<file path="config.mk">
export PLATFORM = ihp-sg13g2
export DESIGN_NAME = bus_rr_arbiter
export DESIGN_NICKNAME = d
export VERILOG_FILES = /design/src/rtl/bus_rr_arbiter.sv
export SDC_FILE = /design/constraint.sdc
export NUM_CORES = 1
export LEC_CHECK = 0
export BUFFER_PORTS_ARGS = -buffer_cell sg13g2_buf_4
export CAP_MARGIN = 20
export CORE_ASPECT_RATIO = 0.8
export CORE_UTILIZATION = 50
export DETAILED_ROUTE_END_ITERATION = 8
export GPL_TIMING_DRIVEN = 0
export PLACE_DENSITY = 0.87
export REMOVE_ABC_BUFFERS = 1
export SLEW_MARGIN = 0
export SYNTH_ARGS = -nofsm -noshare
export SYNTH_HDL_FRONTEND = slang
export SYNTH_SLANG_ARGS = --single-unit
</file>
<file path="constraint.sdc">
create_clock -name clk -period 1.7 [get_ports clk]
set_input_delay 0.34 -clock clk [delete_from_list [all_inputs] [get_ports clk]]
set_output_delay 0.34 -clock clk [all_outputs]
set_load 0.03 [all_outputs]
</file>
<file path="src/rtl/bus_rr_arbiter.sv">
// bus_rr_arbiter: round-robin owner of a single req/ack slave bus.
// One transaction in flight, registered outputs, per-transaction ack timeout.
module bus_rr_arbiter #(
   parameter int mst_c = 2,
   parameter int tmo_c = 255
) (
   input  logic                  clk,
   input  logic                  resetn,
   input  logic [mst_c-1:0]      req_m,
   input  logic [mst_c-1:0]      we_m,
   input  logic [mst_c*32-1:0]   addr_m,
   input  logic [mst_c*32-1:0]   wd_m,
   output logic [mst_c-1:0]      ack_m,
   output logic [mst_c-1:0]      err_m,
   output logic [31:0]           rd_m,
   output logic [mst_c-1:0]      grant,
   output logic                  req,
   output logic                  we,
   output logic [31:0]           addr,
   output logic [31:0]           wd,
   input  logic                  ack,
   input  logic [31:0]           rd
);

   localparam int iw = (mst_c > 1) ? $clog2(mst_c) : 1;
   localparam int cb = $clog2(tmo_c + 1);
   localparam int cw = (cb > 8) ? cb : 8;

   localparam logic [cw-1:0] tmo_last =
      (tmo_c == 0) ? '0 : cw'(tmo_c - 1);
   localparam logic [iw-1:0] owner_rst = iw'(mst_c - 1);
   localparam logic [mst_c-1:0] one_hot0 =
      {{(mst_c-1){1'b0}}, 1'b1};

   typedef enum logic [1:0] {
      IDLE,
      BUSY,
      DONE
   } state_t;

   state_t state;
   state_t state_n;

   logic [iw-1:0]    last;
   logic [iw-1:0]    last_n;
   logic [cw-1:0]    cnt;
   logic [cw-1:0]    cnt_n;

   logic [mst_c-1:0] ack_m_n;
   logic [mst_c-1:0] err_m_n;
   logic [31:0]      rd_m_n;
   logic [mst_c-1:0] grant_n;
   logic             req_n;
   logic             we_n;
   logic [31:0]      addr_n;
   logic [31:0]      wd_n;

   logic             found;
   logic [iw-1:0]    win;
   logic [iw-1:0]    cand;
   logic             tmo_hit;

   // Round-robin search: first requester above the last owner, wrapping.
   always_comb begin
      found = 1'b0;
      win   = '0;
      cand  = '0;
      for (int i = 1; i <= mst_c; i++) begin
         cand = iw'((int'(last) + i) % mst_c);
         if (!found && req_m[cand]) begin
            found = 1'b1;
            win   = cand;
         end
      end
   end

   // Timeout fires on the last allowed BUSY cycle; disabled when tmo_c is 0.
   always_comb begin
      tmo_hit = (tmo_c != 0) && (cnt == tmo_last);
   end

   // Next state and next values of every registered output.
   always_comb begin
      state_n = state;
      last_n  = last;
      cnt_n   = cnt;
      ack_m_n = '0;
      err_m_n = '0;
      rd_m_n  = rd_m;
      grant_n = grant;
      req_n   = req;
      we_n    = we;
      addr_n  = addr;
      wd_n    = wd;
      unique case (state)
         IDLE: begin
            grant_n = '0;
            req_n   = 1'b0;
            if (found) begin
               state_n = BUSY;
               last_n  = win;
               cnt_n   = '0;
               grant_n = one_hot0 << win;
               req_n   = 1'b1;
               we_n    = we_m[win];
               addr_n  = addr_m[int'(win)*32 +: 32];
               wd_n    = wd_m[int'(win)*32 +: 32];
            end
         end
         BUSY: begin
            if (ack) begin
               state_n = DONE;
               req_n   = 1'b0;
               rd_m_n  = rd;
               ack_m_n = grant;
            end else if (tmo_hit) begin
               state_n = DONE;
               req_n   = 1'b0;
               rd_m_n  = '0;
               err_m_n = grant;
            end else begin
               cnt_n = cnt + cw'(1);
            end
         end
         DONE: begin
            state_n = IDLE;
            grant_n = '0;
            req_n   = 1'b0;
         end
         default: begin
            state_n = IDLE;
            grant_n = '0;
            req_n   = 1'b0;
         end
      endcase
   end

   // State register; reset abandons any transaction in flight.
   always_ff @(posedge clk) begin
      if (!resetn) begin
         state <= IDLE;
      end else begin
         state <= state_n;
      end
   end

   // Output, owner and timeout registers.
   always_ff @(posedge clk) begin
      if (!resetn) begin
         last  <= owner_rst;
         cnt   <= '0;
         ack_m <= '0;
         err_m <= '0;
         rd_m  <= '0;
         grant <= '0;
         req   <= 1'b0;
         we    <= 1'b0;
         addr  <= '0;
         wd    <= '0;
      end else begin
         last  <= last_n;
         cnt   <= cnt_n;
         ack_m <= ack_m_n;
         err_m <= err_m_n;
         rd_m  <= rd_m_n;
         grant <= grant_n;
         req   <= req_n;
         we    <= we_n;
         addr  <= addr_n;
         wd    <= wd_n;
      end
   end

endmodule

</file>
# ---- Word level (Yosys, flattened, before mapping)
# Index checks and enable logic that the tools add are counted.
dict set report totals {
  ff_bits 115
  in_bits 167
  output_inout_bits 104
  word_cells 66
}
dict set report classes {
  addsub 3
  n_lt_le_gt_ge 3
  n_eq_ne 6
  shifts 3
  mux 26
  n_bitwise 3
  reduce_logical 11
}
# op count
set ops {}
lappend ops {{variable part select 64 x 7 -> 32 bit} 2}
lappend ops {{2-to-1 mux 32 bit} 2}
lappend ops {{2-to-1 mux 8 bit} 3}
lappend ops {{one-hot mux 8 bit (2 select lines)} 1}
lappend ops {{2-to-1 mux 1 bit} 13}
lappend ops {{adder 8 x 1 -> 8 bit (second input constant)} 1}
lappend ops {{== test 8 bit (second input constant)} 1}
lappend ops {{2-to-1 mux 2 bit} 4}
lappend ops {{one-hot mux 2 bit (2 select lines)} 2}
lappend ops {{less-than comparator 1 x 2 -> 1 bit (second input constant)} 3}
lappend ops {{!= test 2 bit (second input constant)} 3}
lappend ops {{AND reduction 2 bit} 3}
lappend ops {{AND reduction 4 bit} 1}
lappend ops {{nonzero test 2 bit} 2}
lappend ops {{OR reduction 4 bit} 1}
lappend ops {{!= test 3 bit (second input constant)} 1}
lappend ops {{NOT 1 bit} 3}
lappend ops {{AND reduction 3 bit} 1}
lappend ops {{adder 1 bit (second input constant)} 2}
lappend ops {{== test 2 x 1 -> 1 bit (second input constant)} 1}
lappend ops {{logical NOT 2 bit} 1}
lappend ops {{one-hot mux 1 bit (2 select lines)} 1}
lappend ops {{left shift 1 x 1 -> 2 bit (first input constant)} 1}
lappend ops {{logical AND 1 bit} 1}
lappend ops {{logical NOT 1 bit} 1}

# ---- Logic depth before layout (Yosys ltp)
# Gate-level depths: netlist of the first run.
dict set report logic_depth {
  depth_word 10
  depth_mapped 7
  mapped_depth_nobuf 4
}

# ---- Worst setup path after synthesis of the first run
# OpenSTA, ideal clock, no wires.
dict set report synth_path {
  path_type {input-to-reg}
  from {input req_m[0]}
  to {register addr[0]}
  setup_ns 0.126
  t_arrival_ns 1.026
  required_time_ns 1.574
  slack_ns 0.548
  path_stages 7
  path_buffers 3
  path_cell_list {nand2_1 -> buf_1 -> and3_1 -> buf_1 -> buf_1 -> a22oi_1 -> a21oi_1}
}
dict set report synth_between {
  elab_chain_len 7
  elab_cells_between_ends 12
  classes_between {1 x shift; 8 x mux; 3 x reduce/logical}
}
# element line_no
set synth_lines {}
lappend synth_lines {{from (decl)} 9} ;# input logic [mst_c-1:0] req_m,
lappend synth_lines {{2-to-1 mux 1 bit (implied by the code) (2 in a row)} 70} ;# if (!found && req_m[cand]) begin
lappend synth_lines {{2-to-1 mux 1 bit} 70}
lappend synth_lines {{logical NOT 1 bit} 70}
lappend synth_lines {{logical AND 1 bit} 70}
lappend synth_lines {{2-to-1 mux 1 bit} 70}
lappend synth_lines {{variable part select 64 x 7 -> 32 bit / AND reduction 2 bit (equally long branches)} n/a}
lappend synth_lines {{to (signal assigned)} 169} ;# addr <= addr_n;
lappend synth_lines {{to (decl)} 19} ;# output logic [31:0] addr,
# Parallel ways exist; a longest one is shown, timed or not. The select of a mux whose other input is x is not followed.
# A chain may end at the register's enable or synchronous reset.

# ---- Final worst setup path of the first run
dict set report layout_path {
  from {register state[1]}
  to {register wd[21]}
}
dict set report layout_between {
  elab_chain_len 2
}
# element line_no
set layout_lines {}
lappend layout_lines {{from (decl)} 41} ;# state_t state;
lappend layout_lines {{from (signal assigned)} 143} ;# state <= state_n;
lappend layout_lines {{logical NOT 2 bit} 95} ;# unique case (state)
lappend layout_lines {{AND reduction 2 bit (no line)} n/a}
lappend layout_lines {{to (signal assigned)} 170} ;# wd <= wd_n;
lappend layout_lines {{to (decl)} 20} ;# output logic [31:0] wd,
# Every way passes these cells.

==> results.md, run 1 <==
* Core ar. at 18600 um^2
* Crit path capture: wd[21]
* Dpl cell area at 14300 um^2
* Syn Inst Count at 545
* Setup TNS Final at 0 ns
* Register bit total from synthesis at 115
* Ant diodes at 0
* Max-cap check violation count at 0
* Pleak at 336 nW
* CTS root buffer: buf_8
* First-pass GRT wire length at 45500 um
* Crit path kind: reg2reg
* Slew headroom at 0.848
* Chip width at 189 um
* Initial antenna violation count at 0
* CTS buffer count at 49
* Via-to-Cell Ratio at 5.81
* Post-layout minimum cycle time at 1.59 ns
* R2R depth at 8
* Clock Skews at 0.00680 ns
* Worst-path cell chain: nor2_1, and3_1, buf_1, buf_2, buf_1, buf_1, a22oi_1, a21oi_1
* I/O pins at 271
* Setup crit end kind: flop
* PortBufs at 270
* Slowest cell on the critical path: dfrbpq_1
* CP Launch Type: flop
* Final worst slack at 0.107 ns
* Placer Congestion at 0.577
* Ranking of synthesized cells by area: dfrbpq_1 (59%), nand2_1 (9.1%), a21oi_1 (8.9%)
* Cell family with most CP delay: buffers and inverters
* Unrepaired setup endpoints after global routing: false
* Final setup vio count at 0
* Residual DRC at 0
* GRT overflow at 0
* Pin count of the biggest net entering global routing at 17
* Area Growth Syn to Fin at 68.1%
* Final Hold Vio Count at 0
* Max Clk Rate at 628 MHz
* Worst-Margin Slew at 0.381 ns
* Post-DRT Antenna Nets at 0
* Row count at 32
* Critical path fanouts, max at 8
* Die area at 29900 um^2
* PwrDens at 566 nW/um^2
* Detailed Route WL at 30800 um
* Slowest Stage Delay on Critical Path at 0.20 ns
* Final #Nets at 1171
* Violated checks: fanout limit
* DRT Pass-1 Iters at 5
* Quantity of hold-fixing buffers added after cts at 0
* HPWL after DPL at 22900 um
* R2R Path Start: state[1]
* Pre-CTS setup slack at -0.327 ns
* WL/cell at 30.3 um
* Synth area leader: dfrbpq_1
* Cell Area, Synth at 9480 um^2
* Commonest non-fill, non-tap cell in the layout: buf_4
* Commonest cells after routing, fill and taps aside: buf_4 (270), nand2_1 (119), dfrbpq_1 (115), tiehi (115), a21oi_1 (93)
* WP data arrival at 1.82 ns
* Worst-skew pair later-pin latency at 0.37 ns
* Status: finished, violations left
* Max Slew Vio Count at 0
* Die height at 158 um
* Starting Density at 0.510
* Instance count on the critical path at 8
* Maximum vdd drop at 9.44 mV
* Worst R2R Setup Slack at 0.11 ns
* CP bufs+invs at 4
* CTS tree: built
* Data required time of the worst path at 1.93 ns
* Cell variety after synth at 28
* Bufs on Longest Clock Path at 3
* Layout cell share with drive strength beyond 1 at 0.325
* Worst-path clk slew at 0.03 ns
* Routed via count at 5897
* Iteration-0 DRC count of the detailed router at 402
* Worst hold slack at 0.130 ns
* Tot GR Track Use at 0.137
* Finished Core Util at 0.858
* Count of clock tree sinks at 115
* Synth top area share at 0.594
* Tapcell Cnt at 0
* Number of global-route vias before repair at 5926
* Hold Crit Class: in2reg
* Final Cell Area at 15900 um^2
* Reg-to-Reg End: wd[21]
* Critical Path Most Common Cell: buf_1
* Synthesis Warnings at 1
* Crit path launch: state[1]
* Period utilization at 0.937
* H-tree depth at 5
* Avg Cell Area, Syn at 17.4 um^2
* Max-fanout violation count at 1
* Post-synthesis sequential area ratio at 0.594
## synth_stat cells (all sizes together)
cell / count
nor2b: 2
a21o: 1
tiehi: 1
xnor2: 1
nand2b: 2
nand2: 119
nand3: 6
a21oi: 94
inv: 5
and4: 4
buf: 47
dfrbpq: 115
or3: 6
nor3: 2
a22oi: 50
and3: 19
nor2: 8
or2: 2
nand4: 1
o21ai: 55
and2: 4
nand3b: 1
## through the flow
| stage | cells | power, mW |
|---|---|---|
| 4_1_cts | 1015 | 9.01 |
| 5_1_grt | 1015 | 9.28 |
| 6_report | 1015 | 9.03 |
| 2_1_floorplan | 612 | 4.42 |
| 3_3_place_gp | 882 | 4.97 |
| 3_5_place_dp | 952 | 5.05 |
## worst min-delay path, stage by stage
cell     delay, ns
buf_4         0.06
nand2_1       0.03
o21ai_1       0.03
## report_power, final
part | switching, mW | total (mW) | internal, mW
sequential | 0.0784 | 3.99 | 3.91
clock | 1.16 | 3.96 | 2.81
combinational | 0.591 | 1.07 | 0.483
## flip-flops by register name, indices dropped and copies added, names as in the netlist, 2 cells and up
register,flops
state,2
addr,32
wd,32
err_m,2
cnt,8
rd_m,32
grant,2
ack_m,2
## routing by layer
metal   up-vias  wire (um)  global-route usage
Metal2     2793      18000               0.411
Metal3      270      11000               0.170
Metal5        -          4                   0
Metal1     2832          -                   -
Metal4        2       1750             0.00391
## worst min-delay path by stage
stage / from / to / slack (ns) / depth (start not counted)
final: rd[0] / rd_m[0] / 0.13 / 3
after global routing: rd[0] / rd_m[0] / 0.1 / 3
after CTS: rd[0] / rd_m[0] / 0.11 / 3
after detailed placement: rd_m[12] / rd_m[12] / 0.29 / 2
after global placement: wd[19] / wd[19] / 0.28 / 2
after floorplan: cnt[5] / cnt[5] / 0.27 / 2
## logic make-up (layout without fill, tap and decap cells)
kind of cell,after synthesis,in the layout,share of synthesized area
flops,115,115,0.594
buf+inv,52,408,0.0444
other cells,1,115,0.000766
compound gates,200,200,0.202
xor+xnor,1,1,0.00153
simple gates,176,176,0.157
## what timing repair did
action                                  in CTS  in global routing
gates resized for setup                      0                  7
endpoints found under the setup margin      15                 30
setup buffers                                1                  0
pin swaps                                    1                  0
## cell type report
| class | instances | area (um^2) |
|---|---|---|
| flip-flops and latches | 115 | 5630 |
| repair buffers | 341 | 4450 |
| multi-input cells | 377 | 3430 |
| fillers | 596 | 2640 |
| clock buffers | 49 | 1500 |
| tie cells | 115 | 835 |
| clock inverters | 13 | 70.8 |
| inverters | 5 | 27.2 |
No activity file was read; power rests on OpenSTA's default activity.
==> run 2, diff against run 1 <==
--- a/config.mk
+++ b/config.mk
@@ -10,6 +10,6 @@
 export CORE_ASPECT_RATIO = 0.8
-export CORE_UTILIZATION = 50
+export CORE_UTILIZATION = 46
 export DETAILED_ROUTE_END_ITERATION = 8
 export GPL_TIMING_DRIVEN = 0
-export PLACE_DENSITY = 0.87
+export PLACE_DENSITY = 0.81
 export REMOVE_ABC_BUFFERS = 1
==> constraint.sdc (replaced) <==
create_clock -name clk -period 1.7 [get_ports clk]
set_input_delay 0.425 -clock clk [delete_from_list [all_inputs] [get_ports clk]]
set_output_delay 0.425 -clock clk [all_outputs]
set_load 0.03 [all_outputs]
==> run 2 against run 1 <==
  * The flow still finishes with violations (fanout limit)
  * Register-to-register slack gained 0.04 ns
  * Maximum frequency grew 2.6%
  * Cell area is essentially flat
  * Core utilization shrank 5.9 points
  * Sequential share of layout area about the same
  * Flip-flop and latch count did not move
  * Non-clock buffer count is 1 lower
  * Global-route usage down 2.2 points
  * Clock skew up 0.010 ns
  * Final cell count is essentially flat
  * Routed wire length shrank 8.7%
  * Clock power decreased by 1%
  * Largest cell class unchanged
  * Largest power group unchanged
  * Highest routed layer is now Metal4
==> results.md, run 2 (synthesis results as in run 1) <==
* Post-layout minimum cycle time at 1.55 ns (-0.0406 ns)
* Biggest regs: addr x32, rd_m x32, wd x32
* Max-fanout violation count at 1 (unchanged)
* R2R depth at 8 (unchanged)
* Iteration-0 DRC count of the detailed router at 294 (-27%)
* Slew headroom at 0.831 (-0.0174)
* Reg-to-Reg End: addr[15]
* Pin count of the biggest net entering global routing at 17 (unchanged)
* Metal3 WL post-DR at 10200 um (-7.5%)
* Commonest non-fill, non-tap cell in the layout: buf_4
* Ant diodes at 0 (unchanged)
* R2R Path Start: state[1]
* Final setup vio count at 0 (unchanged)
* Commonest cells after routing, fill and taps aside: buf_4 (270), nand2_1 (119), dfrbpq_1 (115), tiehi (115), a21oi_1 (93)
* PortBufs at 270 (unchanged)
* I/O pins at 271 (unchanged)
* Status: finished, violations left
* HPWL after DPL at 22600 um (-1.2%)
* Data required time of the worst path at 1.92 ns (about the same)
* CTS tree: built
* Placer Congestion at 0.605 (+4.9%)
* Number of global-route vias before repair at 5679 (-4.2%)
* First-pass GRT wire length at 41800 um (-8.1%)
* Crit path kind: reg2reg
* Worst R2R Setup Slack at 0.15 ns (+0.04 ns)
* Routed Metal2 length at 17300 um (-4.3%)
* Max-cap check violation count at 0 (unchanged)
* Layout fillers at 800 (+34%)
* Initial antenna violation count at 0 (unchanged)
* CTS buffer count at 49 (unchanged)
* Residual DRC at 0 (unchanged)
* Worst hold slack at 0.216 ns (+0.0855 ns)
* Register area at 5630 um^2 (unchanged)
* Core ar. at 19900 um^2 (+7.3%)
* Max Clk Rate at 644 MHz (+2.6%)
* Die area at 32000 um^2 (+6.9%)
* Layout cell share with drive strength beyond 1 at 0.326 (+0.00131)
* Final Hold Vio Count at 0 (unchanged)
* H-tree depth at 5 (unchanged)
* CP Launch Type: flop
* Detailed Route WL at 28100 um (-8.7%)
* Bufs on Longest Clock Path at 3 (unchanged)
* Dpl cell area at 14300 um^2 (unchanged)
* Inst Count DP at 952 (unchanged)
* GRT overflow at 0 (unchanged)
* WL/cell at 27.7 um (-8.6%)
* Area of the multi-input gates at 3430 um^2 (unchanged)
* Count of clock tree sinks at 115 (unchanged)
* Worst-path clk slew at 0.02 ns (about the same)
* Setup crit end kind: flop
* Chip width at 196 um (+3.5%)
* CTS root buffer: buf_8
* Maximum vdd drop at 7.58 mV (-20%)
* Metal4 routed WL at 682 um (-61%)
* Period utilization at 0.913 (-0.0239)
* Unrepaired setup endpoints after global routing: false
* Tot GR Track Use at 0.116 (-0.0217)
* Hold Crit Class: in2reg
* Hold Path Depth at 3 (unchanged)
* Tapcell Cnt at 0 (unchanged)
* Pleak at 404 nW (+20%)
* Violated checks: fanout limit
* Critical path fanouts, max at 8 (unchanged)
* WP data arrival at 1.77 ns (-0.05 ns)
* Worst-skew pair later-pin latency at 0.37 ns (about the same)
* Routed via count at 5568 (-5.6%)
* Worst-Margin Slew at 0.424 ns (+0.0436 ns)
* Area Growth Syn to Fin at 68.1% (about the same)
* Die height at 163 um (+3.3%)
* Max Slew Vio Count at 0 (unchanged)
* Clock Skews at 0.0168 ns (+0.00997 ns)
* PwrDens at 562 nW/um^2 (-0.78%)
* Via-to-Cell Ratio at 5.49 (-5.5%)
* Worst hold start: rd[19]
* DRT Pass-1 Iters at 4 (-1)
* Post-DRT Antenna Nets at 0 (unchanged)
* Row count at 33 (+3.1%)
* Hold endpoint: rd_m[19]
* Final #Nets at 1170 (-0.085%)
* Finished Layout Cells at 1014 (-0.099%)
* Final Cell Area at 15900 um^2 (about the same)
* Starting Density at 0.476 (-0.0348)
-- run 2: cell types whose count changed in the layout (fill, tap and decap cells not counted) --
cell,previous run,this run
buf_1,65,63
buf_2,6,7
-- run 2: worst max-delay path by stage --
stage | startpoint | endpoint
final | state[1] | addr[15]
after global routing | state[1] | addr[15]
after CTS | resetn | rd_m[6]
after detailed placement | resetn | rd_m[6]
after global placement | resetn | rd_m[8]
after floorplan | resetn | rd_m[16]
-- run 2: through the flow --
step / setup slack (ns) / utilization / setup TNS [ns] / power (mW)
6_report: 0.148 / 0.799 / 0 / 8.95
5_1_grt: 0.0143 / 0.799 / 0 / 9.22
4_1_cts: 0.00961 / 0.799 / 0 / 8.97
3_5_place_dp: -0.419 / 0.719 / -15.11 / 5.05
3_3_place_gp: -1.91 / 0.694 / -89.46 / 4.97
2_1_floorplan: -0.591 / - / -19.97 / 4.42
-- run 2: cell type report --
class | count | share of cell area
Multi-Input combinational cell | 377 | 0.215
Clock buffer | 49 | 0.0944
Clock inverter | 13 | 0.00444
Sequential cell | 115 | 0.353
Inverter | 5 | 0.00171
Timing Repair Buffer | 340 | 0.279
Tie cell | 115 | 0.0524
-- run 2: what timing repair did --
item,4_1_cts,5_1_grt
setup buffers,0,0
setup endpoints to repair,16,40
hold buffers,0,0
gates resized for setup,2,6
-- run 2: metal layers --
| layer | vias up | share of wire | global-route usage |
|---|---|---|---|
| Metal5 | - | 0 | 0 |
| Metal4 | 0 | 0.024 | 0 |
| Metal3 | 137 | 0.36 | 0.153 |
| Metal2 | 2597 | 0.61 | 0.333 |
| Metal1 | 2834 | - | - |
-- run 2: critical path: stages, from the launching register on --
cell	delay [ns]
dfrbpq_1	0.19
nor2_1	0.13
and3_1	0.17
buf_1	0.15
buf_2	0.17
buf_1	0.19
buf_2	0.17
a22oi_1	0.12
a21oi_1	0.11
-- run 2: power by group --
part | internal, mW | switching [mW] | total [mW]
clock | 2.81 | 1.11 | 3.91
combinational | 0.483 | 0.575 | 1.06
sequential | 3.91 | 0.0722 | 3.98
==> run 3, diff against run 2 <==
Settings changed: GPL_TIMING_DRIVEN 0 to unset.
==> run 3 against run 2 <==
  * The flow still finishes with violations (fanout limit)
  * Global-route usage fell by 0.20 points
  * Flip-flop and latch count unchanged
  * Combinational power is essentially flat
  * Non-clock buffer count is 1 lower
  * Critical endpoint is now rd_m[0]
==> results.md, run 3 (synthesis results as in run 1) <==
* Tot GR Track Use at 0.114 (-0.00199)
* Worst-skew pair later-pin latency at 0.36 ns (about the same)
* Finished Core Util at 0.800 (about the same)
* Via-to-Cell Ratio at 5.37 (-2.1%)
* Die height at 163 um (unchanged)
* Residual DRC at 0 (unchanged)
* WP data arrival at 1.66 ns (-0.11 ns)
* Crit path kind: reg2reg
* Status: finished, violations left
* Max Slew Vio Count at 0 (unchanged)
* Starting Density at 0.476 (unchanged)
* Commonest non-fill, non-tap cell in the layout: buf_4
* Die area at 32000 um^2 (unchanged)
* Area Growth Syn to Fin at 68.2% (about the same)
* Worst-path clk slew at 0.02 ns (about the same)
* CP Launch Type: flop
* Hold Path Depth at 3 (unchanged)
* Layout cell share with drive strength beyond 1 at 0.326 (-0.000665)
* Worst-path cell chain: and4_2, nand4_1, a21oi_2, buf_8, buf_2, o21ai_1
* Resized Gates After CTS at 0 (-2)
* Setup crit end kind: flop
* Ant diodes at 0 (unchanged)
* Max Clk Rate at 704 MHz (+9.3%)
* Hold Crit Class: in2reg
* Count of clock tree sinks at 115 (unchanged)
* Post-layout minimum cycle time at 1.42 ns (-0.133 ns)
* Placer Congestion at 0.606 (+0.15%)
* Violated checks: fanout limit
* Pwr Total at 8.93 mW (-0.29%)
* Slowest cell on the critical path: nand4_1
* PortBufs at 270 (unchanged)
* Bufs on Longest Clock Path at 3 (unchanged)
* Slowest Stage Delay on Critical Path at 0.28 ns (+0.09 ns)
* Maximum vdd drop at 7.54 mV (-0.58%)
* Worst R2R Setup Slack at 0.28 ns (+0.13 ns)
* I/O pins at 271 (unchanged)
* Initial antenna violation count at 0 (unchanged)
* Unrepaired setup endpoints after global routing: false
* Max-fanout violation count at 1 (unchanged)
* First-pass GRT wire length at 41400 um (-0.95%)
* Number of global-route vias before repair at 5731 (+0.92%)
* Pin count of the biggest net entering global routing at 17 (unchanged)
* Chip width at 196 um (unchanged)
* Core ar. at 19900 um^2 (unchanged)
* Final worst slack at 0.280 ns (+0.133 ns)
* Tapcell Cnt at 0 (unchanged)
* DRT Pass-1 Iters at 4 (unchanged)
* Final #Nets at 1169 (-0.085%)
* Post-DRT Antenna Nets at 0 (unchanged)
* H-tree depth at 5 (unchanged)
* Iteration-0 DRC count of the detailed router at 324 (+10%)
* Biggest regs: addr x32, rd_m x32, wd x32
* Quantity of hold-fixing buffers added after cts at 0 (unchanged)
* CTS root buffer: buf_8
* PwrDens at 560 nW/um^2 (-0.39%)
* GRT overflow at 0 (unchanged)
* Max-cap check violation count at 0 (unchanged)
* Pleak at 407 nW (+0.73%)
* Final setup vio count at 0 (unchanged)
* Worst-Margin Slew at 0.380 ns (-0.0442 ns)
* Row count at 33 (unchanged)
* Pre-CTS setup slack at 0.197 ns (+0.616 ns)
* Post-CTS setup repair buffer count at 0 (unchanged)
* Routed via count at 5444 (-2.2%)
* R2R depth at 6 (-2)
* WL/cell at 27.0 um (-2.4%)
* Period utilization at 0.835 (-0.0780)
* CTS buffer count at 49 (unchanged)
* Commonest cells after routing, fill and taps aside: buf_4 (270), nand2_1 (119), dfrbpq_1 (115), tiehi (115), a21oi_1 (93)
* HPWL after DPL at 22400 um (-1.2%)
* Slew headroom at 0.848 (+0.0176)
* Detailed Route WL at 27400 um (-2.5%)
* Layout fillers at 779 (-2.6%)
* Data required time of the worst path at 1.94 ns (+0.02 ns)
* Critical path fanouts, max at 8 (unchanged)
* CTS tree: built
* Clock Skews at 0.00705 ns (-0.00972 ns)
* Final Hold Vio Count at 0 (unchanged)
-- run 3: critical path: cells and delay by family, from the launching register on --
family | cells | cell delay, ns
AO/OA/AOI/OAI | 2 | 0.33
flip-flops | 1 | 0.21
buffers and inverters | 2 | 0.26
AND/OR/NAND/NOR | 2 | 0.50
-- run 3: stage by stage --
stage               setup TNS (ns)  cells  area, um^2  hold slack (ns)
global placement                 0    951       14400            0.285
finish                           0   1013       16000            0.225
CTS                              0   1013       16000            0.205
floorplan                   -19.97    612        9920            0.272
detailed placement               0    951       14400            0.291
global route                     0   1013       16000            0.185
-- run 3: layout make-up --
cell class | count | area, um^2 | share of cell area
Sequential cell | 115 | 5630 | 0.353
Timing Repair Buffer | 339 | 4460 | 0.280
Multi-Input combinational cell | 377 | 3420 | 0.214
Clock buffer | 49 | 1500 | 0.0943
Tie cell | 115 | 835 | 0.0523
Clock inverter | 13 | 70.8 | 0.00444
Inverter | 5 | 27.2 | 0.00171
-- run 3: layer usage --
layer	GRT usage	wire length (um)	share of wire
Metal2	0.323	16600	0.61
Metal3	0.150	9990	0.36
Metal4	0.00513	776	0.028
Metal5	0	0	0
-- run 3: path summary, 6_finish.rpt --
check / from / endpoint
max reg2reg: cnt[4] / rd_m[0]
min reg2reg: rd_m[22] / rd_m[22]
max: cnt[4] / rd_m[0]
min: rd[9] / rd_m[9]
-- run 3: where the power goes --
part	switching (mW)	internal, mW
logic	0.560	0.485
registers	0.0768	3.91
clock network	1.09	2.80
